### src/rtl/shift_seq.sv
// Multi-step shift sequencer: applies one single-bit shift/rotate per clock,
// amt times, with the carry fed back through cout between steps.
module shift_seq #(
  parameter int WIDTH = 8,
  parameter int AMTW  = 3
) (
  input  logic             clk,
  input  logic             rst,
  input  logic             start,
  input  logic [WIDTH-1:0] in,
  input  logic             cin,
  input  logic [2:0]       mode,
  input  logic [AMTW-1:0]  amt,
  output logic             busy,
  output logic             done,
  output logic [WIDTH-1:0] out,
  output logic             cout
);

  typedef enum logic [1:0] {IDLE, SHIFT, DONE} state_t;

  state_t           state_q, state_d;
  logic [WIDTH-1:0] data_q, data_d;
  logic             carry_q, carry_d;
  logic [2:0]       mode_q, mode_d;
  logic [AMTW-1:0]  count_q, count_d;

  logic             fill_bit;
  logic [WIDTH-1:0] step_data;
  logic             step_carry;

  // One step of the selected operation on the current {data, carry}
  always_comb begin
    if (mode_q[1]) fill_bit = mode_q[0] ? data_q[WIDTH-1] : data_q[0];
    else           fill_bit = carry_q & mode_q[0];

    if (mode_q[2]) begin
      step_data  = {fill_bit, data_q[WIDTH-1:1]};
      step_carry = data_q[0];
    end else begin
      step_data  = {data_q[WIDTH-2:0], fill_bit};
      step_carry = data_q[WIDTH-1];
    end
  end

  always_ff @(posedge clk or posedge rst) begin
    if (rst) begin
      state_q <= IDLE;
      data_q  <= '0;
      carry_q <= 1'b0;
      mode_q  <= '0;
      count_q <= '0;
    end else begin
      state_q <= state_d;
      data_q  <= data_d;
      carry_q <= carry_d;
      mode_q  <= mode_d;
      count_q <= count_d;
    end
  end

  always_comb begin
    state_d = state_q;
    data_d  = data_q;
    carry_d = carry_q;
    mode_d  = mode_q;
    count_d = count_q;
    case (state_q)
      IDLE: begin
        if (start) begin
          data_d  = in;
          carry_d = cin;
          mode_d  = mode;
          count_d = amt;
          state_d = (amt == '0) ? DONE : SHIFT;
        end
      end
      SHIFT: begin
        data_d  = step_data;
        carry_d = step_carry;
        count_d = count_q - {{(AMTW-1){1'b0}}, 1'b1};
        if (count_q == {{(AMTW-1){1'b0}}, 1'b1}) state_d = DONE;
      end
      DONE:    state_d = IDLE;
      default: state_d = IDLE;
    endcase
  end

  always_comb begin
    busy = (state_q != IDLE);
    done = (state_q == DONE);
  end

  assign out  = data_q;
  assign cout = carry_q;

endmodule

### config.mk
export PLATFORM = asap7
export DESIGN_NAME = shift_seq
export DESIGN_NICKNAME = d
export VERILOG_FILES = /design/src/rtl/shift_seq.sv
export SDC_FILE = /design/constraint.sdc
export NUM_CORES = 1
export LEC_CHECK = 0
export ABC_AREA = 1
export BUFFER_PORTS_ARGS = -buffer_cell BUFx2_ASAP7_75t_R
export CAP_MARGIN = 10
export CORE_MARGIN = 1.5
export CORE_UTILIZATION = 54
export CORNER = BC
export DETAILED_ROUTE_END_ITERATION = 8
export MAX_ROUTING_LAYER = M5
export PLACE_DENSITY_LB_ADDON = 0.3
export SKIP_LAST_GASP = 1
export SLEW_MARGIN = 5
export SYNTH_ARGS = -nofsm -noshare
export SYNTH_HDL_FRONTEND = slang
export SYNTH_SLANG_ARGS = --single-unit
### constraint.sdc
# times in ps, capacitances in fF
create_clock -name clk -period 215 [get_ports clk]
set_input_delay 21.5 -clock clk [delete_from_list [all_inputs] [get_ports clk]]
set_output_delay 21.5 -clock clk [all_outputs]
set_load 5 [all_outputs]
==> results of run 1 <==
[layout make-up]
class                           instances  area share
Sequential cell                        17      0.3061
Timing Repair Buffer                   43      0.1510
Inverter                               16     0.03532
Clock buffer                            4     0.02147
Tie cell                               17     0.03532
Multi-Input combinational cell         82      0.3982
Tap cell                               38     0.05263
[through the flow]
step | area, µm² | util | power [W] | cells | hold slack, ps
2_1_floorplan | 16.85 | - | 0.0008060 | 138 | 24.00
3_5_place_dp | 19.73 | 0.7051 | 0.0008920 | 201 | 36.55
4_1_cts | 20.47 | 0.7316 | 0.0009805 | 209 | 0.3690
3_3_place_gp | 19.73 | 0.7051 | 0.0008820 | 201 | 36.31
6_report | 21.05 | 0.7525 | 0.0009799 | 217 | 2.320
5_1_grt | 21.05 | 0.7525 | 0.001019 | 217 | 1.346
[cells by family after synthesis]
family / Yosys count / share of synthesized area
compound gates: 41 / 0.2888
xor+xnor: 1 / 0.009928
buf+inv: 22 / 0.07942
flops: 17 / 0.3989
other cells: 1 / 0.002708
simple gates: 40 / 0.2202
[power by group]
part,internal (W),switching [W],total (W)
sequential,0.000214,0.0000593,0.000274
clock,0.0000502,0.0000377,0.0000879
combinational,0.000237,0.000382,0.000618
[worst max-delay path, cell delays in order (launching register included)]
cell and delay, ps:
DFFASRHQNx1 54, INVx2 12, NOR2x2 17, NOR2x1 10, BUFx3 33, INVx2 20, AND3x1 20
[worst min-delay path by stage]
stage | end | cells after the start | start
after floorplan | count_q[1] | 2 | amt[1]
after global placement | mode_q[2] | 2 | mode[2]
after detailed placement | mode_q[1] | 2 | mode[1]
after CTS | cout | 3 | cin
after global routing | out[0] | 3 | in[0]
final | out[0] | 3 | in[0]
[sequential cells by signal, indices dropped and copies added, names as in the netlist]
signal and flops:
count_q 3, cout 1, mode_q 3, out 8
state_q 2
[per-layer routing]
metal | share of wire | track usage | vias up
M4 | 0.087 | 0.01597 | 23
M1 | - | - | 493
M5 | 0.080 | 0.02945 | 0
M6 | 0 | - | 0
M7 | 0 | - | -
M3 | 0.49 | 0.1230 | 81
M2 | 0.34 | 0.1199 | 655
[cell usage in the layout, fill, tap and decap left out]
master	instances
AND2x2	7
AND3x1	3
AO21x1	12
AOI21x1	13
AOI22x1	7
BUFx12	1
BUFx2	43
BUFx3	3
DFFASRHQNx1	17
INVx1	13
INVx2	3
NAND2x1	21
NOR2x1	6
NOR2x2	1
OA21x2	2
OAI21x1	5
OAI22x1	2
OR2x2	1
OR3x1	1
TIEHIx1	17
XOR2x2	1
==> summary.md, run 1 <==
| Metric | Value |
|---|---|
| Status | complete, no violations |
| Insertion delay to the later sink of the worst-skew pair | ~33 ps |
| Die area | 71.72 µm² |
| Final Critical Period | 178.0 ps |
| DR WL M4 | 28 µm |
| H-tree levels | 1 |
| FF-to-FF End | state_q[1] |
| Global-route wire length before repair | 540 µm |
| Hold Violations, Final | 0 |
| Yosys warns | 1 |
| Routed via count | roughly 1300 |
| Critical Path AT | 200 ps |
| P_leak | between 9 and 10 nW |
| Initial Util | 0.5774 |
| Final Worst Setup Slack | ~37 ps |
| Worst Path Class, Setup | reg2reg |
| Reg2reg path depth | 6 |
| Clk buf depth | 2 |
| Fillcell total | 146 |
| Seq cells post-synth | 17 |
| Post-DRT Antenna Nets | 0 |
| Worst Setup EP | state_q[1] |
| Yosys top cell area share | 0.3989 |
| Initial DRC Count | 9 |
| Area Growth Syn to Fin | 30.32% |
| Setup TNS | 0 ps |
| Synth cell types | 21 |
| Post-CTS Setup Bufs | 0 |
| CTS resizes | 0 |
| Vias in the first global route | roughly 1200 |
| DP HPWL | 256.7 µm |
| Clock Pin Slew Worst Setup and Hold Paths | 21 ps |
| Remaining Overflow, GRT | 0 |
| DRT M2 WL | roughly 110 µm |
| Max Cap Viol | 0 |
| Fin crit share | 0.8278 |
| Hold Crit Class | in2reg |
| Num CTS Buffers | 3 |
| CP endpoint kind | register |
| Largest net degree at the start of global routing | 21 |
| Synth area leader | DFFASRHQNx1 |
| DRC viols | 0 |
| Chip height | 8.469 µm |
| Area contributors post-synth | DFFASRHQNx1 40%, NAND2x1 11%, AOI21x1 9.4%, AO21x1 6.5%, AOI22x1 6.3% |
| Worst-Margin Slew | 106.8 ps |
| Multi-input logic area | 8.384 µm² |
| Core Area | 27.98 µm² |
| Place WS | 39.56 ps |
| Die Wd | 8.469 µm |
| Worst Path Required | between 200 and 250 ps |
| Tot GR Track Use | 0.07714 |
| GPL Wtd Cong | 0.5257 |
| TritonRoute pass-1 iters | 2 |
| Synth Area per Inst | around 0.13 µm² |
| Count leader, synth | NAND2x1 |
| Rows | 19 |
| Slew Limit Headroom | 0.6661 |
| Async SR Flop Fraction | 1.000 |
| Reg-to-Reg Start | state_q[1] |
| M3 wire length | 158 µm |
| Register area share after synthesis | 0.3989 |
| CTS tree | built |
| Reg area | 6.444 µm² |
| Max frequency | between 5000 and 6000 MHz |
| Ports | 29 |
| Clock Skew | 2.897 ps |
| Finish-stage setup viols | 0 |
| Vias/cell | between 5 and 6 |
| Primary FF master, synth | DFFASRHQNx1 |
| Crit Path Max Fanout | 20 |
| Clk Tree Root Cell | BUFx2 |
| RSZ-0062 raised after global routing | false |
| WL/cell | 1.488 µm |
| Ant diodes | 0 |
| Cells after Synth | 122 |
| Share of cells above drive strength 1 | 0.3464 |
| Worst R2R Setup Slack | 37 ps |
| CTS Sinks | 17 |
| Port buffer count | 28 |
| Post-synth top cells | 21 x NAND2x1, 17 x DFFASRHQNx1, 13 x AOI21x1, 13 x INVx1, 12 x AO21x1 |
| Area of the mapped netlist | 16.16 µm² |
| Power density cells | 46550 nW/µm² |
| Peak VDD IR | 26330 µV |
| Slew Viols, Final | 0 |
| Drt total wl | 323 µm |
| CP startpoint kind | register |
| CP Launch Point | state_q[1] |
| Net count, final | 198 |
| Hold-fix buffer count after cts | 4 |
No activity file was read; power rests on OpenSTA's default activity.
==> run 2, diff against run 1 <==
--- a/config.mk
+++ b/config.mk
@@ -5,11 +5,11 @@
 export SDC_FILE = /design/constraint.sdc
 export NUM_CORES = 1
 export LEC_CHECK = 0
-export ABC_AREA = 1
+export ABC_AREA = 0
 export BUFFER_PORTS_ARGS = -buffer_cell BUFx2_ASAP7_75t_R
 export CAP_MARGIN = 10
 export CORE_MARGIN = 1.5
-export CORE_UTILIZATION = 54
+export CORE_UTILIZATION = 49
 export CORNER = BC
 export DETAILED_ROUTE_END_ITERATION = 8
 export MAX_ROUTING_LAYER = M5
==> constraint.sdc (replaced) <==
# times in ps, capacitances in fF
create_clock -name clk -period 150 [get_ports clk]
set_input_delay 15 -clock clk [delete_from_list [all_inputs] [get_ports clk]]
set_output_delay 15 -clock clk [all_outputs]
set_load 5 [all_outputs]
==> run 2 against run 1 <==
  * Wire length grew 19%
  * Synthesized cell count shrank 4.1%
  * Sequential power grew 41%
  * Clock power grew 48%
  * Worst hold slack gained 0.13 ps
  * Total power grew 50%
  * Non-clock buffer count grew 3
  * First-iteration DRC count grew to 5.3 times the previous value
  * Core utilization shrank 4.8 points
  * Area after synthesis grew 0.18%
  * Worst setup slack lost 35 ps
==> summary.md, run 2 <==
| Metric | Value |
|---|---|
| Status | complete, no violations |
| Peak VDD IR | 33100 µV |
| Port buffer count | 28 |
| Fin crit share | 0.9874 |
| Share of cells above drive strength 1 | 0.4350 |
| P_sw | 0.0006105 W |
| H-tree levels | 1 |
| Yosys top cell area share | 0.3982 |
| Fillcell total | about 160 |
| Initial Util | 0.5236 |
| Largest net degree at the start of global routing | 18 |
| Die Wd | 8.747 µm |
| Clock Pin Slew Worst Setup and Hold Paths | 24 ps |
| Final Critical Period | 148.1 ps |
| Num CTS Buffers | 3 |
| Register area share after synthesis | 0.3982 |
| CP startpoint kind | register |
| Vias/cell | 6.401 |
| Post-route cell area | 21.78 µm² |
| Insertion delay to the later sink of the worst-skew pair | 34 ps |
| Primary FF master, synth | DFFASRHQNx1 |
| Synth area leader | DFFASRHQNx1 |
| Power density cells | between 60000 and 70000 nW/µm² |
| Remaining Overflow, GRT | 0 |
| Count leader, synth | INVx1 |
| Critical Path, Cell by Cell | BUFx3 -> BUFx6f -> NAND2x2 -> BUFx6f |
| Slew Viols, Final | 0 |
| Reg-to-Reg Start | state_q[0] |
| Chip height | 8.747 µm |
| Post-synth top cells | 18 x INVx1, 17 x DFFASRHQNx1, 11 x AO21x1, 8 x AO22x1, 8 x NAND2x1 |
| Reg power frac | 0.262 |
| Critical Path AT | 133 ps |
| GPL Wtd Cong | 0.5524 |
| Ant diodes | 0 |
| Ports | 29 |
| Clk buf depth | 2 |
| Worst Path Required | about 140 ps |
| Finish-stage setup viols | 0 |
| Most used cell, CP | BUFx6f |
| CP max stage delay | around 46 ps |
| Cells after Synth | 117 |
| Die area | 76.51 µm² |
| Internal | around 0.00086 W |
| Yosys warns | 1 |
| Synth Area per Inst | approximately 0.14 µm² |
| DRC viols | 0 |
| Net count, final | 196 |
| Max FFs per register | 8 |
| Drt total wl | ~380 µm |
| Tot GR Track Use | 0.08351 |
| Seq cells post-synth | 17 |
| Hold Crit Class | in2async |
| Worst R2R Setup Slack | between 2 and 2.5 ps |
| Clock Skew | 2.570 ps |
| Global-route wire length before repair | 621 µm |
| Vias in the first global route | 1330 |
| Synth cell types | 22 |
| Initial DRC Count | 48 |
| Comb power frac | 0.650 |
| Commonest non-fill, non-tap cell in the layout | BUFx2 |
| Area of the mapped netlist | 16.18 µm² |
| Crit Path Max Fanout | 2 |
| WL/cell | 1.770 µm |
| Async SR Flop Fraction | 1.000 |
| Clk Tree Root Cell | BUFx2 |
| Routed via count | 1389 |
| Reg2reg path depth | 6 |
| P_leak | 10.29 nW |
| Area Growth Syn to Fin | 34.59% |
| Max Cap Viol | 0 |
| Post-DRT Antenna Nets | 0 |
| Commonest non-fill, non-tap cells in the layout | 32 x BUFx2, 18 x INVx1, 17 x DFFASRHQNx1, 17 x TIEHIx1 |
| Area contributors post-synth | DFFASRHQNx1 40%, AO22x1 6.5%, AO21x1 5.9%, OA211x2 5.0%, INVx1 4.9% |
| Hold Violations, Final | 0 |
| FF-to-FF End | out[6] |
| CTS Sinks | 17 |
| Worst-Margin Slew | 106.3 ps |
| Placed Area | 20.35 µm² |
| DP HPWL | just under 300 µm |
| Final core utilization | 0.7047 |
| Rows | 20 |
| RSZ-0062 raised after global routing | true |
| Buffers and inverters on the worst path | 3 |
| Slowest cell on crit path | DFFASRHQNx1 |
| Min Hold Slack | 2.447 ps |
| Fraction of power spent switching nets | 0.4150 |
| Slew Limit Headroom | 0.6678 |
| Worst Path Class, Setup | reg2out |
| Family with the most delay on the worst path | flip-flops |
| Clock Power Share | 0.088 |
| Core Area | 30.91 µm² |
| Max frequency | 6752 MHz |
| TritonRoute pass-1 iters | 4 |
| CP endpoint kind | output pin |
| CTS tree | built |
## run 2: cell types whose count changed after synthesis, sizes merged, moves of 3 or more
cell   previous run  this run
AOI22             7         1
AOI21            13         0
OA21              2         7
AO221             0         8
OA211             0         7
NAND2            21         8
INV              16        20
NOR2              7         4
AO22              0         8
## run 2: cells by family after synthesis
group                  after synthesis  synth area share
buffers and inverters               26            0.1063
other                                1          0.002703
AOI/OAI and AO/OA                   50            0.3649
DFF                                 17            0.3982
and+or+nand+nor                     23            0.1279
## run 2: worst max-delay path by stage
stage                           from  cells after the start  slack (ps)  endpoint
after detailed placement  state_q[1]                      4           5      cout
after floorplan           state_q[1]                      4          13    out[4]
final                     state_q[0]                      4           2      busy
after CTS                 state_q[0]                      4         0.5      done
after global routing      state_q[0]                      4          -4      done
after global placement    state_q[1]                      4           7      cout
## run 2: routing by layer
layer  global-route usage  up-vias  wire [µm]
M6                      -        0          0
M4                0.01489       16         40
M3                 0.1273      105        188
M5                0.02406        0         14
M7                      -        -          0
M1                      -      518          -
M2                 0.1453      750        140
## run 2: per-stage QoR
stage | instances | worst slack, ps | power [W] | TNS [ps]
2_1_floorplan | 133 | 13.02 | 0.001113 | 0
3_3_place_gp | 206 | 7.171 | 0.001256 | 0
3_5_place_dp | 206 | 4.931 | 0.001271 | 0
4_1_cts | 216 | 0.5053 | 0.001438 | 0
5_1_grt | 217 | -3.651 | 0.001523 | -8.283
6_report | 217 | 1.897 | 0.001471 | 0
## run 2: final cells by class
type                       count  area [µm²]  share of cell area
clock buffer                   4      0.4520             0.02075
tie                           17      0.7436             0.03414
sequential                    17       6.444              0.2959
timing repair buffer          46       3.951              0.1814
inverter                      20      0.9331             0.04284
multi-input combinational     73       8.092              0.3715
tap                           40       1.166             0.05355
## run 2: power groups by stage
stage	Combinational, W	Sequential, W	Clock [W]
4_1_cts	0.000922	0.000386	0.000130
5_1_grt	0.000994	0.000393	0.000136
6_report	0.000955	0.000386	0.000130
2_1_floorplan	0.000733	0.000381	0
3_3_place_gp	0.000860	0.000396	0
3_5_place_dp	0.000872	0.000399	0
## run 2: timing repair
action                                  CTS  global route
endpoints found under the setup margin    2             6
endpoints found under the hold margin     3             0
setup buffers                             4             1
pin swaps                                 0             2
gates resized for setup                   5             7
hold buffers                              3             0
